File: src/rtl/cpu_step_ctrl_if.sv
// rtl/cpu_step_ctrl_if.sv - button, mode and CPU-side signals of the step controller
interface cpu_step_ctrl_if #(
  parameter int CNT_W = 32
);
  logic             btn_step;
  logic             btn_run;
  logic [1:0]       mode;
  logic [7:0]       burst_len;
  logic [31:0]      pc;
  logic [31:0]      bp_addr;
  logic             cpu_ce;
  logic             busy;
  logic             halted;
  logic [2:0]       state;
  logic [CNT_W-1:0] step_cnt;

  modport master (
    input  btn_step, btn_run, mode, burst_len, pc, bp_addr,
    output cpu_ce, busy, halted, state, step_cnt
  );

  modport slave (
    output btn_step, btn_run, mode, burst_len, pc, bp_addr,
    input  cpu_ce, busy, halted, state, step_cnt
  );
endinterface

File: src/rtl/cpu_step_ctrl.sv
// rtl/cpu_step_ctrl.sv - CPU clock-enable sequencer: single-step, burst, prescaled free-run
// Optional PC breakpoint halt enabled by defining CPU_BREAKPOINT_EN.
module cpu_step_ctrl #(
  parameter int DIV   = 50_000_000,
  parameter int CNT_W = 32
) (
  input  logic            clk_100MHz,
  input  logic            rst,
  cpu_step_ctrl_if.master bus
);
  localparam int PW = $clog2(DIV);

  typedef enum logic [2:0] {
    S_IDLE  = 3'd0,
    S_STEP  = 3'd1,
    S_BURST = 3'd2,
    S_RUN   = 3'd3,
    S_HALT  = 3'd4
  } state_e;

  state_e           state_q, state_d;
  logic             cpu_ce_q, cpu_ce_d;
  logic [CNT_W-1:0] step_cnt_q, step_cnt_d;
  logic [PW-1:0]    presc_q, presc_d;
  logic [8:0]       burst_q, burst_d;
  logic             btn_step_q, btn_step_d;
  logic             btn_run_q, btn_run_d;
  logic             step_edge, run_edge;
  logic             bp_hit;

`ifdef CPU_BREAKPOINT_EN
  assign bp_hit     = (bus.pc == bus.bp_addr);
  assign bus.halted = (state_q == S_HALT);
`else
  logic unused_bp;
  assign unused_bp  = ^{bus.pc, bus.bp_addr};
  assign bp_hit     = 1'b0;
  assign bus.halted = 1'b0;
`endif

  always_comb begin
    step_edge  = bus.btn_step & ~btn_step_q;
    run_edge   = bus.btn_run & ~btn_run_q;
    state_d    = state_q;
    cpu_ce_d   = 1'b0;
    presc_d    = presc_q;
    burst_d    = burst_q;
    btn_step_d = bus.btn_step;
    btn_run_d  = bus.btn_run;
    step_cnt_d = step_cnt_q + CNT_W'(cpu_ce_q);

    // cpu_ce_d is the pulse decision; the pulse itself appears one cycle later
    unique case (state_q)
      S_IDLE: begin
        if (step_edge) begin
          if (bus.mode == 2'b01) begin
            state_d = S_BURST;
            burst_d = (bus.burst_len == 8'd0) ? 9'd256 : {1'b0, bus.burst_len};
          end else if (bus.mode != 2'b10) begin
            state_d = S_STEP;
          end
        end else if (run_edge && bus.mode == 2'b10) begin
          state_d = S_RUN;
          presc_d = '0;
        end
      end
      S_STEP: begin
        cpu_ce_d = 1'b1;
        state_d  = S_IDLE;
      end
      S_BURST: begin
        if (bp_hit) begin
          state_d = S_HALT;
        end else begin
          cpu_ce_d = 1'b1;
          burst_d  = burst_q - 9'd1;
          if (burst_q == 9'd1) state_d = S_IDLE;
        end
      end
      S_RUN: begin
        if (run_edge) begin
          state_d = S_IDLE;
        end else if (presc_q == PW'(DIV - 1)) begin
          presc_d = '0;
          if (bp_hit) state_d = S_HALT;
          else        cpu_ce_d = 1'b1;
        end else begin
          presc_d = presc_q + PW'(1);
        end
      end
      S_HALT: begin
        if (step_edge)     state_d = S_STEP;
        else if (run_edge) state_d = S_IDLE;
      end
      default: state_d = S_IDLE;
    endcase
  end

  always_ff @(posedge clk_100MHz) begin
    if (rst) begin
      state_q    <= S_IDLE;
      cpu_ce_q   <= 1'b0;
      step_cnt_q <= '0;
      presc_q    <= '0;
      burst_q    <= '0;
      btn_step_q <= 1'b1;
      btn_run_q  <= 1'b1;
    end else begin
      state_q    <= state_d;
      cpu_ce_q   <= cpu_ce_d;
      step_cnt_q <= step_cnt_d;
      presc_q    <= presc_d;
      burst_q    <= burst_d;
      btn_step_q <= btn_step_d;
      btn_run_q  <= btn_run_d;
    end
  end

  // Masking with rst keeps a pending pulse off the core during the reset cycle
  assign bus.cpu_ce   = cpu_ce_q & ~rst;
  assign bus.busy     = (state_q == S_BURST) || (state_q == S_RUN);
  assign bus.state    = state_q;
  assign bus.step_cnt = step_cnt_q;
endmodule
File: src/flat_wrapper.sv
// flat-port wrapper written by rule: the top's interface ports become plain ports
module cpu_step_ctrl_flat 
#(
  parameter int DIV   = 50_000_000,
  parameter int CNT_W = 32
)
  (clk_100MHz, rst, bus_btn_step, bus_btn_run, bus_mode, bus_burst_len, bus_pc, bus_bp_addr, bus_cpu_ce, bus_busy, bus_halted, bus_state, bus_step_cnt);
  cpu_step_ctrl_if #(.CNT_W(CNT_W)) bus_i ();
  input  logic clk_100MHz;
  input  logic rst;
  input wire logic [$bits(bus_i.btn_step)-1:0] bus_btn_step;
  input wire logic [$bits(bus_i.btn_run)-1:0] bus_btn_run;
  input wire logic [$bits(bus_i.mode)-1:0] bus_mode;
  input wire logic [$bits(bus_i.burst_len)-1:0] bus_burst_len;
  input wire logic [$bits(bus_i.pc)-1:0] bus_pc;
  input wire logic [$bits(bus_i.bp_addr)-1:0] bus_bp_addr;
  output wire logic [$bits(bus_i.cpu_ce)-1:0] bus_cpu_ce;
  output wire logic [$bits(bus_i.busy)-1:0] bus_busy;
  output wire logic [$bits(bus_i.halted)-1:0] bus_halted;
  output wire logic [$bits(bus_i.state)-1:0] bus_state;
  output wire logic [$bits(bus_i.step_cnt)-1:0] bus_step_cnt;
  assign bus_i.btn_step = bus_btn_step;
  assign bus_i.btn_run = bus_btn_run;
  assign bus_i.mode = bus_mode;
  assign bus_i.burst_len = bus_burst_len;
  assign bus_i.pc = bus_pc;
  assign bus_i.bp_addr = bus_bp_addr;
  assign bus_cpu_ce = bus_i.cpu_ce;
  assign bus_busy = bus_i.busy;
  assign bus_halted = bus_i.halted;
  assign bus_state = bus_i.state;
  assign bus_step_cnt = bus_i.step_cnt;
  cpu_step_ctrl #(.DIV(DIV), .CNT_W(CNT_W)) u_core (.clk_100MHz(clk_100MHz), .rst(rst), .bus(bus_i));
endmodule
File: config.mk
export PLATFORM = asap7
export DESIGN_NAME = cpu_step_ctrl_flat
export DESIGN_NICKNAME = d
export VERILOG_FILES = /design/src/rtl/cpu_step_ctrl_if.sv /design/src/rtl/cpu_step_ctrl.sv /design/src/flat_wrapper.sv
export SDC_FILE = /design/constraint.sdc
export NUM_CORES = 1
export LEC_CHECK = 0
export ABC_CLOCK_PERIOD_IN_PS = 442
export BUFFER_PORTS_ARGS = -buffer_cell BUFx2_ASAP7_75t_R
export CAP_MARGIN = 20
export CORE_ASPECT_RATIO = 0.7
export CORE_MARGIN = 1
export CORE_UTILIZATION = 35
export CORNER = TC
export DETAILED_ROUTE_END_ITERATION = 8
export PLACE_DENSITY_LB_ADDON = 0.3
export SLEW_MARGIN = 20
export SYNTH_ARGS = -nofsm -noshare
export SYNTH_HDL_FRONTEND = slang
export SYNTH_SLANG_ARGS = --single-unit
File: constraint.sdc
# times in ps, capacitances in fF
create_clock -name clk_100MHz -period 442 [get_ports clk_100MHz]
set_input_delay 22.1 -clock clk_100MHz [delete_from_list [all_inputs] [get_ports clk_100MHz]]
set_output_delay 22.1 -clock clk_100MHz [all_outputs]
set_load 2 [all_outputs]
File: asap7_excerpts/config.mk
# Some lines of asap7/config.mk
# A value set with ?= is a default, which the design's own settings replace.
export DONT_USE_CELLS          = *x1p*_ASAP7* *xp*_ASAP7*
export DONT_USE_CELLS          += SDF* ICG*
export IO_PLACER_H             ?= M4
export IO_PLACER_V             ?= M5
export MIN_ROUTING_LAYER       ?= M2
export MIN_CLK_ROUTING_LAYER   ?= M4
export MAX_ROUTING_LAYER       ?= M7
File: asap7_excerpts/tech.lef
# Some lines of asap7/lef/asap7_tech_1x_201209.lef
LAYER M2
  TYPE ROUTING ;
  DIRECTION HORIZONTAL ;
  WIDTH 0.018 ;
  PITCH 0.045 0.036 ;
END M2
LAYER M3
  TYPE ROUTING ;
  DIRECTION VERTICAL ;
  PITCH 0.036 ;
  WIDTH 0.018 ;
END M3
LAYER M4
  TYPE ROUTING ;
  DIRECTION HORIZONTAL ;
  PITCH 0.048 ;
  WIDTH 0.024 ;
END M4
LAYER M5
  TYPE ROUTING ;
  DIRECTION VERTICAL ;
  PITCH 0.048 ;
  WIDTH 0.024 ;
END M5
LAYER M6
  TYPE ROUTING ;
  DIRECTION HORIZONTAL ;
  PITCH 0.064 ;
  WIDTH 0.032 ;
END M6
LAYER M7
  TYPE ROUTING ;
  DIRECTION VERTICAL ;
  PITCH 0.064 ;
  WIDTH 0.032 ;
  TYPE ROUTING ;
  DIRECTION VERTICAL ;
END M7
# Some lines of asap7/lef/asap7sc7p5t_28_R_1x_220121a.lef
SITE asap7sc7p5t
  CLASS CORE ;
  SIZE 0.054 BY 0.270 ;
END asap7sc7p5t
File: asap7_excerpts/setRC.tcl
# Some lines of asap7/setRC.tcl
# kohm/um and fF/um, for estimates until the routed wires are extracted.
set_layer_rc -layer M2 -resistance 4.62311E-02 -capacitance 1.84542E-01
set_layer_rc -layer M3 -resistance 3.63251E-02 -capacitance 1.53955E-01
set_layer_rc -layer M4 -resistance 2.03083E-02 -capacitance 1.89434E-01
set_layer_rc -layer M5 -resistance 1.93005E-02 -capacitance 1.71593E-01
set_layer_rc -layer M6 -resistance 1.18619E-02 -capacitance 1.76146E-01
set_layer_rc -layer M7 -resistance 1.25311E-02 -capacitance 1.47030E-01
set_wire_rc -signal -resistance 3.23151E-02 -capacitance 1.73323E-01
set_wire_rc -clock -resistance 5.13971E-02 -capacitance 1.44549E-01
File: asap7_excerpts/cells.lib
/* Parts of the Liberty data used for synthesis and timing (excerpt, values as in the source). It
   holds, for a selection of cell families, the type with the most total area after synthesis of run
   1. Some cells of the worst setup path after synthesis of run 1 are included. Delay tables are
   given for some arcs of that path. The other tables are samples, cut to their first index points.
   All files have the units and conditions of the first. Everything else is left out. */
/* asap7/lib/NLDM/asap7sc7p5t_INVBUF_RVT_TT_nldm_220122.lib.gz */
library (asap7sc7p5t_INVBUF_RVT_TT_nldm_211120) {
  delay_model : table_lookup;
  capacitive_load_unit (1,ff);
  leakage_power_unit : "1pW";
  time_unit : "1ps";
  voltage_unit : "1V";
  nom_temperature : 25;
  nom_voltage : 0.7;
  operating_conditions (PVT_0P7V_25C) {
    process : 1;
    temperature : 25;
    voltage : 0.7;
  }
  lu_table_template (delay_template_7x7_x1) {
    variable_1 : input_net_transition;
    variable_2 : total_output_net_capacitance;
  }
  cell (BUFx6f_ASAP7_75t_R) {
    area : 0.1458;
    pin (Y) {
      direction : output;
      function : "A";
      timing () {
        related_pin : "A";
        timing_sense : positive_unate;
        timing_type : combinational;
        cell_fall (delay_template_7x7_x1) {
          index_1 ("5, 10, 20, 40, 80, 160, 320");
          index_2 ("2.88, 5.76, 11.52, 23.04, 46.08, 92.16, 184.32");
          values ( \
            "15.8558, 18.1043, 21.8641, 28.5753, 41.4033, 66.7055, 117.228", \
            "17.6858, 19.9362, 23.7036, 30.4251, 43.2495, 68.5685, 119.083", \
            "21.2604, 23.4789, 27.2467, 33.9522, 46.7578, 72.028, 122.543", \
            "27.2737, 29.6023, 33.501, 40.2615, 53.0502, 78.4474, 128.971", \
            "35.5785, 38.1133, 42.1747, 49.1103, 61.9839, 87.2891, 137.748", \
            "46.8189, 49.6562, 54.0969, 61.3466, 74.2953, 99.6163, 150.213", \
            "62.2754, 65.5446, 70.569, 78.3292, 91.6669, 116.761, 167" \
          );
        }
      }
    }
    pin (A) {
      direction : input;
      capacitance : 1.20287;
    }
  }
  cell (INVx1_ASAP7_75t_R) {
    area : 0.04374;
    leakage_power () {
      value : 51.1588;
    }
    pin (Y) {
      direction : output;
      function : "!A";
    }
    pin (A) {
      direction : input;
      capacitance : 0.619928;
    }
  }
}
/* asap7/lib/NLDM/asap7sc7p5t_OA_RVT_TT_nldm_211120.lib.gz */
library (asap7sc7p5t_OA_RVT_TT_nldm_211120) {
  cell (OAI21x1_ASAP7_75t_R) {
    area : 0.11664;
    leakage_power () {
      value : 140.085;
    }
    pin (Y) {
      direction : output;
      function : "(!A1 * !A2) + (!B)";
    }
    pin (A1) {
      direction : input;
      capacitance : 1.1124;
    }
    pin (A2) {
      direction : input;
      capacitance : 0.952497;
    }
    pin (B) {
      direction : input;
      capacitance : 1.25069;
    }
  }
}
/* asap7/lib/NLDM/asap7sc7p5t_SEQ_RVT_TT_nldm_220123.lib */
library (asap7sc7p5t_SEQ_RVT_TT_nldm_220123) {
  lu_table_template (delay_template_7x7) {
    variable_1 : input_net_transition;
    variable_2 : total_output_net_capacitance;
  }
  power_lut_template (passive_power_template_7x1) {
    variable_1 : input_transition_time;
  }
  cell (DFFHQNx1_ASAP7_75t_R) {
    area : 0.2916;
    leakage_power () {
      value : 229.737;
    }
    pin (QN) {
      direction : output;
      function : "IQN";
      timing () {
        related_pin : "CLK";
        timing_sense : non_unate;
        timing_type : rising_edge;
        cell_fall (delay_template_7x7) {
          index_1 ("5, 10, 20, 40, 80, 160, 320");
          index_2 ("0.72, 1.44, 2.88, 5.76, 11.52, 23.04, 46.08");
          values ( \
            "45.3965, 50.6291, 58.9449, 71.3712, 92.0028, 130.155, 205.035", \
            "47.1353, 52.3665, 60.6831, 73.1098, 93.7363, 131.906, 206.78", \
            "50.4067, 55.6394, 63.9543, 76.3841, 97.0178, 135.181, 210.049", \
            "56.0443, 61.2689, 69.5821, 82.014, 102.663, 140.816, 215.688", \
            "63.7522, 69.0054, 77.3232, 89.7627, 110.403, 148.556, 223.446", \
            "74.2208, 79.4393, 87.7537, 100.194, 120.85, 159.017, 233.905", \
            "88.24, 93.4425, 101.744, 114.199, 134.848, 173.039, 247.907" \
          );
        }
      }
    }
    pin (CLK) {
      direction : input;
      capacitance : 0.474736;
      internal_power () {
        when : "(!D * !QN)";
        fall_power (passive_power_template_7x1) {
          index_1 ("5, 10, 20");
          values ( \
            "0.573837, 0.570405, 0.564506" \
          );
        }
      }
    }
    pin (D) {
      direction : input;
      capacitance : 0.558822;
    }
    ff (IQN,IQNN) {
      clocked_on : "CLK";
      next_state : "!D";
    }
  }
}
/* asap7/lib/NLDM/asap7sc7p5t_SIMPLE_RVT_TT_nldm_211120.lib.gz */
library (asap7sc7p5t_SIMPLE_RVT_TT_nldm_211120) {
  lu_table_template (delay_template_7x7_x1) {
    variable_1 : input_net_transition;
    variable_2 : total_output_net_capacitance;
  }
  power_lut_template (power_template_7x7_x1) {
    variable_1 : input_transition_time;
    variable_2 : total_output_net_capacitance;
  }
  cell (AND3x1_ASAP7_75t_R) {
    area : 0.08748;
    leakage_power () {
      value : 100.76;
    }
    pin (Y) {
      direction : output;
      function : "(A * B * C)";
    }
    pin (A) {
      direction : input;
      capacitance : 0.589755;
    }
    pin (B) {
      direction : input;
      capacitance : 0.553015;
    }
    pin (C) {
      direction : input;
      capacitance : 0.55229;
    }
  }
  cell (OR3x1_ASAP7_75t_R) {
    area : 0.08748;
    leakage_power () {
      value : 98.7865;
    }
    pin (Y) {
      direction : output;
      function : "(A) + (B) + (C)";
      internal_power () {
        related_pin : "C";
        rise_power (power_template_7x7_x1) {
          index_1 ("5, 10");
          index_2 ("0.72, 1.44");
          values ( \
            "0.0965984, 0.10064", \
            "0.0930368, 0.0970033" \
          );
        }
      }
    }
    pin (A) {
      direction : input;
      capacitance : 0.591509;
    }
    pin (B) {
      direction : input;
      capacitance : 0.553062;
    }
    pin (C) {
      direction : input;
      capacitance : 0.553348;
    }
  }
  cell (OR4x1_ASAP7_75t_R) {
    area : 0.10206;
    pin (Y) {
      direction : output;
      function : "(A) + (B) + (C) + (D)";
      timing () {
        related_pin : "A";
        timing_sense : positive_unate;
        timing_type : combinational;
        cell_fall (delay_template_7x7_x1) {
          index_1 ("5, 10, 20, 40, 80, 160, 320");
          index_2 ("0.72, 1.44, 2.88, 5.76, 11.52, 23.04, 46.08");
          values ( \
            "31.7586, 35.8419, 42.4204, 53.4668, 73.1916, 110.874, 185.607", \
            "32.5444, 36.6141, 43.2247, 54.2586, 73.9771, 111.687, 186.401", \
            "34.8746, 38.9533, 45.5377, 56.5837, 76.3293, 114.017, 188.751", \
            "40.6072, 44.657, 51.1899, 62.2446, 81.9758, 119.677, 194.4", \
            "49.3428, 53.5045, 60.4767, 71.8602, 91.7959, 129.553, 204.302", \
            "62.3564, 66.7744, 73.6248, 84.9738, 105.066, 143.264, 217.928", \
            "81.5583, 86.2878, 93.4991, 105.023, 125.225, 163.369, 238.772" \
          );
        }
      }
    }
    pin (A) {
      direction : input;
      capacitance : 0.596175;
    }
    pin (B) {
      direction : input;
      capacitance : 0.551855;
    }
    pin (C) {
      direction : input;
      capacitance : 0.547777;
    }
    pin (D) {
      direction : input;
      capacitance : 0.567232;
    }
  }
}
After elaboration in Yosys (flattened, before gate mapping)
Cells that the tools add are included.
- register bits after elaboration: 73
- output and inout bits: 38
- muxes and demuxes: 20
- equal/unequal tests: 17
- bitwise operators: 6
- reductions and logical operators: 10
- add/subtract/negate cells: 3
- operators by type and width (cell ; number):
    $mux 26 ; 4
    $pmux 26 s2 ; 1
    $add 32x1->32 ; 1
    $mux 9 ; 3
    $add 26x1->26 const B ; 1
    $eq 26x26->1 const B ; 1
    $mux 3 ; 7
    $pmux 9 s2 ; 1
    $pmux 3 s4 ; 1
    $eq 9x1->1 const B ; 1
    $sub 9x1->9 const B ; 1
    $logic_not 8->1 ; 1
    $ne 2x1->1 const B ; 4
    $eq 3x2->1 const B ; 2
    $ne 2x2->1 const B ; 3
    $reduce_and 3->1 ; 2
    $ne 4x4->1 const B ; 1
    $reduce_and 4->1 ; 1
    $reduce_bool 2->1 ; 2
    $and 1x1->1 ; 3
    $eq 3x1->1 const B ; 1
    $eq 3x3->1 const B ; 1
    $logic_not 3->1 ; 1
    $ne 3x1->1 const B ; 1
    other kinds (8) ; 11

Longest topological paths before layout
Gate-level depths: netlist of run 1.
- depth after elaboration: 6
- gate-level depth with buffers: 8
- depth with buffers taken out: 5

Worst setup path after synthesis of run 1
Ideal clock, no wire load.
- path kind: reg-to-reg
- from: register u_core.presc_q[0]
- to: register u_core.presc_q[24]
- cell stages (with the launch flop): 7
- arrival time: 290.8 ps
- path buffers: 1
- data required time: 435.2 ps
- path slack: 144.4 ps
- period minus slack after synthesis: 297.6 ps
- path through: DFFHQNx1 -> OR4x1 -> BUFx6f -> OR3x2 -> OR3x2 -> OR4x1 -> OA211x2
- longest elaborated chain between the ends: 4
- elaborated cells on any way between the ends: 5
- ends and longest elaborated chain (item ; RTL line ; text):
    start, declared ; cpu_step_ctrl.sv:24 ; logic [PW-1:0] presc_q, presc_d;
    start signal, assigned ; cpu_step_ctrl.sv:112 ; presc_q <= presc_d;
    $add 26x1->26 or $eq 26x26->1 (tied branches) ; cpu_step_ctrl.sv:88, cpu_step_ctrl.sv:83 ;
    $mux 26 (*) ; cpu_step_ctrl.sv:83 ; end else if (presc_q == PW'(DIV - 1)) begin
    $mux 26 (*) ; cpu_step_ctrl.sv:81 ; if (run_edge) begin
    $pmux 26 s2 (*) ; cpu_step_ctrl.sv:53 ; unique case (state_q)
Mark *: on every way between the ends. The rest lies on a longest branch, timed or not. The select of a mux whose other input is x is not followed.
A chain may end at the register's enable or synchronous reset.

Final worst setup path of run 1
- from: register u_core.state_q[0] (netlist: u_core.bus.state[0])
- to: register u_core.presc_q[24]
- longest elaborated chain between the ends: 3
- elaborated cells on any way between the ends: 8
- ends and longest elaborated chain (item ; RTL line ; text):
    start, declared ; cpu_step_ctrl.sv:21 ; state_e state_q, state_d;
    start signal, assigned ; cpu_step_ctrl.sv:109 ; state_q <= state_d;
    $eq 3x2->1 or $logic_not 3->1 (tied branches) ; cpu_step_ctrl.sv:53 ;
    $ne 2x2->1 (no source line) (tied with other cells) ; n/a ;
    $reduce_and 4->1 (no source line) ; n/a ;
Parallel ways exist; a longest one is shown, timed or not.

Use of the excerpt's cells after synthesis of run 1
- cells by type (library cell ; number ; total area (sq um)):
    DFFHQNx1 ; 73 ; 21.287
    OR3x1 ; 49 ; 4.287
    AND3x1 ; 41 ; 3.587
    OAI21x1 ; 30 ; 3.499
    INVx1 ; 57 ; 2.493
    OR4x1 ; 24 ; 2.449
    BUFx6f ; 5 ; 0.729
    types not in the excerpt (27) ; 188 ; 19.333
    total ; 467 ; 57.664

Worst setup path after synthesis of run 1, arc by arc
Ideal clock, no wire load.
- path kind: reg-to-reg
- clock arrival at the launching flip-flop: 0.0 ps
- arcs (library cell ; pins ; transitions ; slew at the input (ps) ; fanout ; load capacitance (fF) ; cell delay (ps) ; arrival at the output (ps)):
    DFFHQNx1 ; CLK to QN ; rise to fall ; 0.0 ; 6 ; 4.23 ; 63.0 ; 63.0
    OR4x1 ; A to Y ; fall to fall ; 43.5 ; 1 ; 1.20 ; 44.1 ; 107.1
    BUFx6f ; A to Y ; fall to fall ; 17.9 ; 7 ; 5.13 ; 22.2 ; 129.3
    OR3x2 ; B to Y ; fall to fall ; 10.6 ; 8 ; 4.81 ; 44.2 ; 173.5
    OR3x2 ; C to Y ; fall to fall ; 26.2 ; 4 ; 3.31 ; 44.5 ; 218.0
    OR4x1 ; D to Y ; fall to fall ; 21.1 ; 1 ; 0.39 ; 37.8 ; 255.9
    OA211x2 ; B to Y ; fall to fall ; 11.8 ; 1 ; 0.56 ; 34.9 ; 290.8
- arrival time: 290.8 ps
- data required time: 435.2 ps
- path slack: 144.4 ps

==> results of run 1 <==
worst max-delay path: cells and delay by family, from the launching register on:
family                 cells  cell delay (ps)
AND/OR/NAND/NOR            3              145
flip-flops                 1               83
AO/OA/AOI/OAI              2               75
buffers and inverters      1               49
synth_stat cells, drive strengths merged:
cell,number
XOR2,1
NAND2,18
BUF,24
XNOR2,5
AND5,5
TIELO,1
OA211,17
OAI21,30
OR4,26
AO221,1
AOI21,10
AND2,17
NOR2,17
AND3,41
NOR3,4
AND4,11
AOI211,1
AO21,21
AO31,2
OR5,3
OA21,15
AOI221,1
OR3,52
AO32,1
NAND3,2
DFFHQN,73
OR2,10
INV,57
OA31,1
final timing paths:
| path | end |
|---|---|
| min | u_core.burst_q[6] |
| max | u_core.presc_q[24] |
| min reg2reg | u_core.bus.step_cnt[27] |
| max reg2reg | u_core.presc_q[24] |
layout make-up:
class | count | share of cell area
Clock buffer | 14 | 0.0391
Clock inverter | 2 | 0.00291
Inverter | 57 | 0.0382
Multi-Input combinational cell | 312 | 0.485
Sequential cell | 73 | 0.326
Tap cell | 78 | 0.0349
Tie cell | 1 | 0.000671
Timing Repair Buffer | 63 | 0.0733
report_power, final:
group          switching [mW]  internal [mW]  leakage [nW]
sequential            0.00922          0.206          16.0
combinational          0.0440         0.0399          40.8
clock                  0.0764          0.120          3.90
through the flow:
| step | std cells | cell area, um2 | power, mW | setup WS (ps) | utilization |
|---|---|---|---|---|---|
| finish | 600 | 65.2 | 0.495 | 81.9 | 0.405 |
| global route | 600 | 65.2 | 0.509 | 74.3 | 0.405 |
| CTS | 599 | 65.1 | 0.497 | 85.9 | 0.404 |
| detailed placement | 575 | 61.8 | 0.305 | 89.5 | 0.384 |
| global placement | 575 | 61.8 | 0.304 | 91.4 | 0.384 |
| floorplan | 467 | 57.7 | 0.294 | 144 | - |
logic make-up after synthesis:
| family | count (synthesis) | share of synthesized area |
|---|---|---|
| compound gates | 100 | 0.197 |
| xor+xnor | 6 | 0.0167 |
| buf+inv | 81 | 0.0819 |
| flops | 73 | 0.369 |
| other cells | 1 | 0.000759 |
| simple gates | 206 | 0.335 |
per-layer routing:
layer,share of wire,vias up,routed length [um]
M1,-,1745,-
M2,0.48,2271,536
M3,0.42,193,468
M4,0.089,21,99
M5,0.012,0,13
M6,0,0,0
M7,0,-,0
flip-flops by register name, indices dropped and copies added, names as in the netlist:
| register | count |
|---|---|
| u_core.btn_step_q | 1 |
| u_core.btn_run_q | 1 |
| u_core.cpu_ce_q | 1 |
| u_core.bus.step_cnt | 32 |
| u_core.presc_q | 26 |
| u_core.bus.state | 3 |
| u_core.burst_q | 9 |
repair_timing:
action,CTS,global route
setup buffers,0,0
hold buffers,8,0
resized for setup,0,0
hold endpoints to repair,7,0
==> metrics.txt, run 1 <==
commonest non-fill, non-tap cells in the layout=DFFHQNx1, BUFx2, INVx1, OR3x1, AND3x1; Period minus WS final=360 ps; TritonCTS clock tree=done; Reg clk slew, reported paths=24 ps; RSZ-0062 raised after global routing=false; Slew headroom=0.526; first-pass GRT wire length=1820 um; Lkg Pwr=60.7 nW; worst-path maximum fanout=17; grt M2 use=0.161; CTS Sinks=73; top-area cell type share of the netlist area=0.369; top cells by area, synth=DFFHQNx1, OR3x1, AND3x1; drt first pass iters=4; via/cell ratio=7.05; worst flop-to-flop path startpoint=u_core.bus.state[0]; DR iter-0 viols=141; Slowest-stage cell, CP=DFFHQNx1; worst reg2reg path depth=6; FP Rows=39; Clock Tree Buf Depth=2; hold path startpoint=bus_burst_len[6]; Max Slew Vio Count=0; Setup TNS=0 ps; DRT Wirelength=1120 um; Slowest Stage Delay on Critical Path=83 ps; Post-DRT Antenna Nets=0; M3 usage=0.107; register-to-register setup slack=82 ps; status=finished, final reports clean; Yosys Warn Count=1; # diodes=0; Worst Path Arrival=420 ps; crit path launch type=flip-flop; Hold WC Path Type=input port to flip-flop; Worst VDD drop=0.00235 V; routed vias=4,230; clk_skew=4.81 ps; Port Buf Inserts=50; Die Area=221 um2; fin crit share=0.815; Required @ worst endpoint=502 ps; initial core utilization=0.358; GR peak layer=M2; synth unique cells=34; Ports=116; power density over cell area=7600 nW/um2; drt wl/cell=1.86 um; M4 Usage GRT=0.0242; area grow syn2layout=13.1%; Num CTS Buffers=9; most common cell after layout, fill and taps aside=DFFHQNx1; layout cell share with drive strength beyond 1=0.291; Placer Congestion=0.512; worst hold stages=4; Layout fillers=798; number of global-route vias before repair=3,988; sequential fraction of the synthesis area=0.369; Crit Path Class=flip-flop to flip-flop; All-Layer GR Usage=0.0617; die width=17.3 um; # DRC=0; detailed placer's ending HPWL=813 um; Nets=595; Hold WS=1.95 ps; endpoints failing setup=0; Reg area=21.3 um2; critical path, cell by cell=AND3x1 > AND4x1 > OAI21x1 > BUFx3 > OR4x1 > OA211x2; Worst Setup End Kind=flip-flop; chip height=12.7 um; post-synthesis net count=545; Clk Latency, worst-skew pair=65 ps; largest net degree at the start of global routing=24; syn_area_per_cell=0.123 um2; Hold Vio Cnt, Final=0; post-synthesis cell count=467; Congestion Overflow GR=0; area occupied by multi-input gates=31.6 um2; Slew @ Worst Pin=152 ps; Root Driver=BUFx4; Yosys reg bits=73; largest area contributor in the netlist=DFFHQNx1; H-tree depth=3; synthesized area=57.7 um2; fmax=2780 MHz; CORE AREA=161 um2; max-cap viol count=0; crit path from=u_core.bus.state[0]
Power figures use the tool's default switching activity.
==> inputs of run 2 (changes only) <==
ABC_CLOCK_PERIOD_IN_PS = 310   (was 442)
clock period = 310 ps   (was 442 ps; I/O delays follow)
==> run 2 against run 1 <==
Fmax rose by 21%. Cell count rose by 5.8%. Critical path type unchanged. Sequential power rose by 40%. Sequential share of layout area fell by 1.2 points. Final area rose by 3.9%. Non-clock buffer count rose by 35. Clock skew fell by 0.71 ps.
==> metrics.txt, run 2 (synthesized netlist as in run 1, its figures left out) <==
Period minus WS final=298 ps (-62.0 ps); Num CTS Buffers=9 (unchanged); max FFs per register=32 (unchanged); Congestion Overflow GR=0 (unchanged); Port Buf Inserts=50 (unchanged); worst-path maximum fanout=8 (-9); postcts setup bufs=0 (unchanged); status=finished, final reports clean; placed cells=608 (+5.7%); wl on M2=537 um (+0.19%); Lkg Pwr=66.3 nW (+9.2%); Worst Setup End Kind=flip-flop; clk_skew=4.10 ps (-0.714 ps); DR iter-0 viols=96 (-32%); Worst Path Buf+Inv=0 (-1); power density over cell area=9880 nW/um2 (+30%); FP Rows=39 (unchanged); Slew headroom=0.504 (-0.0222); initial core utilization=0.358 (unchanged); Max Slew Vio Count=0 (unchanged); CTS resizes=0 (unchanged); Area after DPL=64.7 um2 (+4.8%); die width=17.3 um (unchanged); # hold bufs at CTS=11 (+3); Slew @ Worst Pin=159 ps (+7.11 ps); critical path, cell by cell=OR4x1 > OR3x2 > OR3x2 > OR4x1 > OA211x2; detailed placer's ending HPWL=866 um (+6.6%); Worst VDD drop=0.00356 V (+52%); # diodes=0 (unchanged); Post-DRT Antenna Nets=0 (unchanged); # DRC=0 (unchanged); commonest non-fill, non-tap cells in the layout=DFFHQNx1, BUFx2, INVx1, OR3x1, AND3x1; Root Driver=BUFx4; M4 WL=102 um (+3.0%); Placer Congestion=0.517 (+1.1%); Reg clk slew, reported paths=24 ps (about the same); Nets=630 (+5.9%); layout cell share with drive strength beyond 1=0.336 (+0.0445); routed vias=4,490 (+6.1%); endpoints failing setup=0 (unchanged); worst setup slack after placement=19.0 ps (-70.5 ps); Final Non-Filler Cells=635 (+5.8%); via/cell ratio=7.07 (+0.30%); CORE AREA=161 um2 (unchanged); Required @ worst endpoint=369 ps (-133 ps); Worst Path Arrival=357 ps (-63 ps); drt first pass iters=3 (-1); Ports=116 (unchanged); PnR worst setup slack=12.0 ps (-70.0 ps); most common cell after layout, fill and taps aside=DFFHQNx1; chip height=12.7 um (unchanged); Hold Vio Cnt, Final=0 (unchanged); Clock Tree Buf Depth=2 (unchanged); register-to-register setup slack=12 ps (-70 ps); Hold WC Path Type=input port to flip-flop; Slowest Stage Delay on Critical Path=65 ps (-19 ps); fin crit share=0.961 (+0.147); Clk Latency, worst-skew pair=63 ps (about the same); Die Area=221 um2 (unchanged); TritonCTS clock tree=done; CP top delay family=simple AND/OR/NAND/NOR gates; max-cap viol count=0 (unchanged); largest net degree at the start of global routing=27 (+13%); RSZ-0062 raised after global routing=false; number of global-route vias before repair=4,096 (+2.7%); post-route cell area=67.8 um2 (+3.9%); Setup TNS=0 ps (unchanged); M3 wire len=486 um (+3.8%); CTS Sinks=73 (unchanged); H-tree depth=3 (unchanged); area grow syn2layout=17.5%; first-pass GRT wire length=1900 um (+4.2%); Crit Path Class=flip-flop to flip-flop; DRT Wirelength=1140 um (+2.1%); drt wl/cell=1.80 um (-3.6%); crit path launch type=flip-flop; All-Layer GR Usage=0.0643 (+0.00253); Slowest-stage cell, CP=DFFHQNx1; fmax=3360 MHz (+21%)
## run 2: changes by cell type in the layout (fill, tap and decap cells not counted), sizes merged
cell	delta
BUF	+35
## run 2: final cells by class
class | count | area [um2]
Fill cell | 792 | 93.2
Multi-Input combinational cell | 312 | 31.6
Sequential cell | 73 | 21.3
Timing Repair Buffer | 98 | 7.80
Inverter | 57 | 2.49
Tap cell | 78 | 2.27
Clock buffer | 14 | 2.10
Clock inverter | 2 | 0.146
Tie cell | 1 | 0.0437
## run 2: worst reg2reg max path: cells and delay by family, from the launching register on
kind / cells / stage delay [ps]
and+or+nand+nor: 4 / 193
AOI/OAI and AO/OA: 1 / 35
DFF: 1 / 65
## run 2: layer usage
metal  vias to the layer above  global-route usage  part of all wire
M1                        1815                   -                 -
M2                        2421               0.168              0.47
M3                         227               0.111              0.43
M4                          27              0.0249             0.089
M5                           0              0.0111             0.012
M6                           0                   0                 0
M7                           -                   0                 0
## run 2: where the power goes
part | switching [mW] | internal [mW]
clock | 0.102 | 0.134
sequential | 0.00782 | 0.294
combinational | 0.0699 | 0.0627
total | 0.180 | 0.490
## run 2: final timing paths
check | to | startpoint | cells past startpoint
max reg2reg | u_core.presc_q[24] | u_core.presc_q[3] | 5
max | u_core.presc_q[24] | u_core.presc_q[3] | 5
min reg2reg | u_core.bus.step_cnt[27] | u_core.bus.step_cnt[27] | 1
min | u_core.burst_q[7] | bus_burst_len[7] | 3
## run 2: through the flow
stage	hold slack, ps	util	power, mW
floorplan	25.6	-	0.419
global placement	44.9	0.402	0.442
detailed placement	44.8	0.402	0.443
CTS	6.56	0.421	0.673
global route	4.86	0.421	0.689
finish	8.24	0.421	0.670
==> inputs of run 3 (changes only) <==
ABC_CLOCK_PERIOD_IN_PS = not set   (was 310)
GPL_TIMING_DRIVEN = 0   (was not set)
==> run 3 against run 2 <==
Sequential share of layout area down 0.31 points. Sequential power hardly changed. Setup slack worse by 7.4 ps. Critical path type unchanged. Critical endpoint is now u_core.bus.step_cnt[29]. Highest routed layer unchanged.
==> metrics.txt, run 3 (synthesized netlist as in run 1, its figures left out) <==
crit path launch type=flip-flop; TritonCTS clock tree=done; Area after DPL=63.6 um2 (-1.7%); Reg clk slew, reported paths=26 ps (about the same); die width=17.3 um (unchanged); Max Slew Vio Count=0 (unchanged); wl on M2=560 um (+4.3%); clk_skew=4.52 ps (+0.423 ps); Clk Latency, worst-skew pair=65 ps (about the same); fin crit share=0.985 (+0.0238); DR iter-0 viols=96 (unchanged); commonest non-fill, non-tap cells in the layout=BUFx2, DFFHQNx1, INVx1, OR3x1, AND3x1; Layout fillers=827 (+4.4%); Slowest-stage cell, CP=DFFHQNx1; max layer used=M5; H-tree depth=3 (unchanged); max-cap viol count=0 (unchanged); Crit Path Class=flip-flop to flip-flop; post-route core utilization=0.425 (+0.00417); power density over cell area=10,200 nW/um2 (+3.1%); via/cell ratio=7.17 (+1.4%); Worst Path Arrival=365 ps (+9 ps); max FFs per register=32 (unchanged); # diodes=0 (unchanged); Slowest Stage Delay on Critical Path=65 ps (about the same); Slew headroom=0.735 (+0.231); first-pass GRT wire length=1940 um (+2.2%); Hold Vio Cnt, Final=0 (unchanged); routed vias=4,575 (+1.9%); All-Layer GR Usage=0.0665 (+0.00218); M3 wire len=522 um (+7.4%); Period minus WS final=305 ps (+7.38 ps); Nets=633 (+0.48%); DRT Wirelength=1220 um (+6.7%); # DRC=0 (unchanged); drt wl/cell=1.91 um (+6.2%); FP Rows=39 (unchanged); Slew @ Worst Pin=84.9 ps (-73.9 ps); Root Driver=BUFx4; number of global-route vias before repair=4,042 (-1.3%); worst-path maximum fanout=8 (unchanged); fmax=3270 MHz (-2.4%); Required @ worst endpoint=370 ps (about the same); area grow syn2layout=18.7%; Clock Tree Buf Depth=2 (unchanged); CTS Sinks=73 (unchanged); Congestion Overflow GR=0 (unchanged); Placer Congestion=0.539 (+4.2%); Port Buf Inserts=50 (unchanged); detailed placer's ending HPWL=886 um (+2.2%); Lkg Pwr=67.7 nW (+2.1%); Hold WS=2.03 ps (-6.22 ps); Num CTS Buffers=9 (unchanged); endpoints failing setup=0 (unchanged); Worst VDD drop=0.00270 V (-24%); Worst Setup End Kind=flip-flop; status=finished, final reports clean; critical path, cell by cell=OR3x1 > BUFx3 > OR3x1 > BUFx6f > OR3x2 > BUFx6f > OA31x2 > OA21x2; Hold WC Path Type=input port to flip-flop; M4 WL=117 um (+15%); Ports=116 (unchanged); initial core utilization=0.358 (unchanged); chip height=12.7 um (unchanged); layout cell share with drive strength beyond 1=0.343 (+0.00713); Post-DRT Antenna Nets=0 (unchanged); post-route cell area=68.4 um2 (+0.99%); drt first pass iters=4 (+1); CORE AREA=161 um2 (unchanged); largest net degree at the start of global routing=14 (-48%); Die Area=221 um2 (unchanged)
==> run 3: changes by cell type in the layout (fill, tap and decap cells not counted), sizes merged <==
| cell | change |
|---|---|
| BUF | +3 |
==> run 3: per-stage QoR <==
step / std cells / TNS [ps] / setup slack, ps / total power, mW
floorplan: 467 / 0 / 12.4 / 0.419
detailed placement: 595 / -13.5 / -2.73 / 0.441
global placement: 595 / -1.53 / -1.34 / 0.440
finish: 638 / 0 / 4.60 / 0.697
CTS: 623 / 0 / 1.20 / 0.698
global route: 638 / -0.673 / -0.383 / 0.715
==> run 3: layout make-up <==
class	instances	area, um2	share of cell area
tap	78	2.27	0.0332
timing repair buffer	77	5.86	0.0857
buffer	24	2.29	0.0335
tie	1	0.0437	0.000639
clock buffer	14	2.32	0.0339
clock inverter	2	0.219	0.00320
multi-input combinational	312	31.6	0.462
inverter	57	2.49	0.0364
sequential	73	21.3	0.311
==> run 3: worst paths after layout <==
kind                            from                 endpoint  slack, ps  cells past startpoint
max           u_core.bus.step_cnt[1]  u_core.bus.step_cnt[29]          5                      8
max reg2reg   u_core.bus.step_cnt[1]  u_core.bus.step_cnt[29]          5                      8
min                              rst        u_core.burst_q[4]          2                      3
min reg2reg  u_core.bus.step_cnt[27]  u_core.bus.step_cnt[27]         62                      1
==> run 3: power breakdown <==
group | leakage [nW] | total [mW] | switching, mW | internal (mW)
registers | 16.0 | 0.302 | 0.00854 | 0.294
logic | 48.2 | 0.133 | 0.0711 | 0.0619
clock network | 3.54 | 0.262 | 0.109 | 0.153
total | 67.7 | 0.697 | 0.189 | 0.509
==> run 3: repair_timing <==
| item | 4_1_cts | 5_1_grt |
|---|---|---|
| setup buffers | 3 | 14 |
| setup endpoints to repair | 15 | 24 |
| gates resized for setup | 1 | 3 |
| hold endpoints to repair | 7 | 0 |
| cloned | 0 | 1 |
| hold buffers | 9 | 0 |
| pin swaps | 0 | 2 |
==> run 3: per-layer routing <==
layer | track usage | up-vias
M7 | 0 | -
M6 | 0 | 0
M5 | 0.0118 | 0
M4 | 0.0249 | 29
M3 | 0.114 | 270
M2 | 0.176 | 2455
M1 | - | 1821
==> run 3: worst max-delay path, delay by kind of cell, from the launching register on <==
family / cells / cell delay (ps)
flops: 1 / 65
simple gates: 3 / 113
compound gates: 2 / 48
buf+inv: 3 / 72
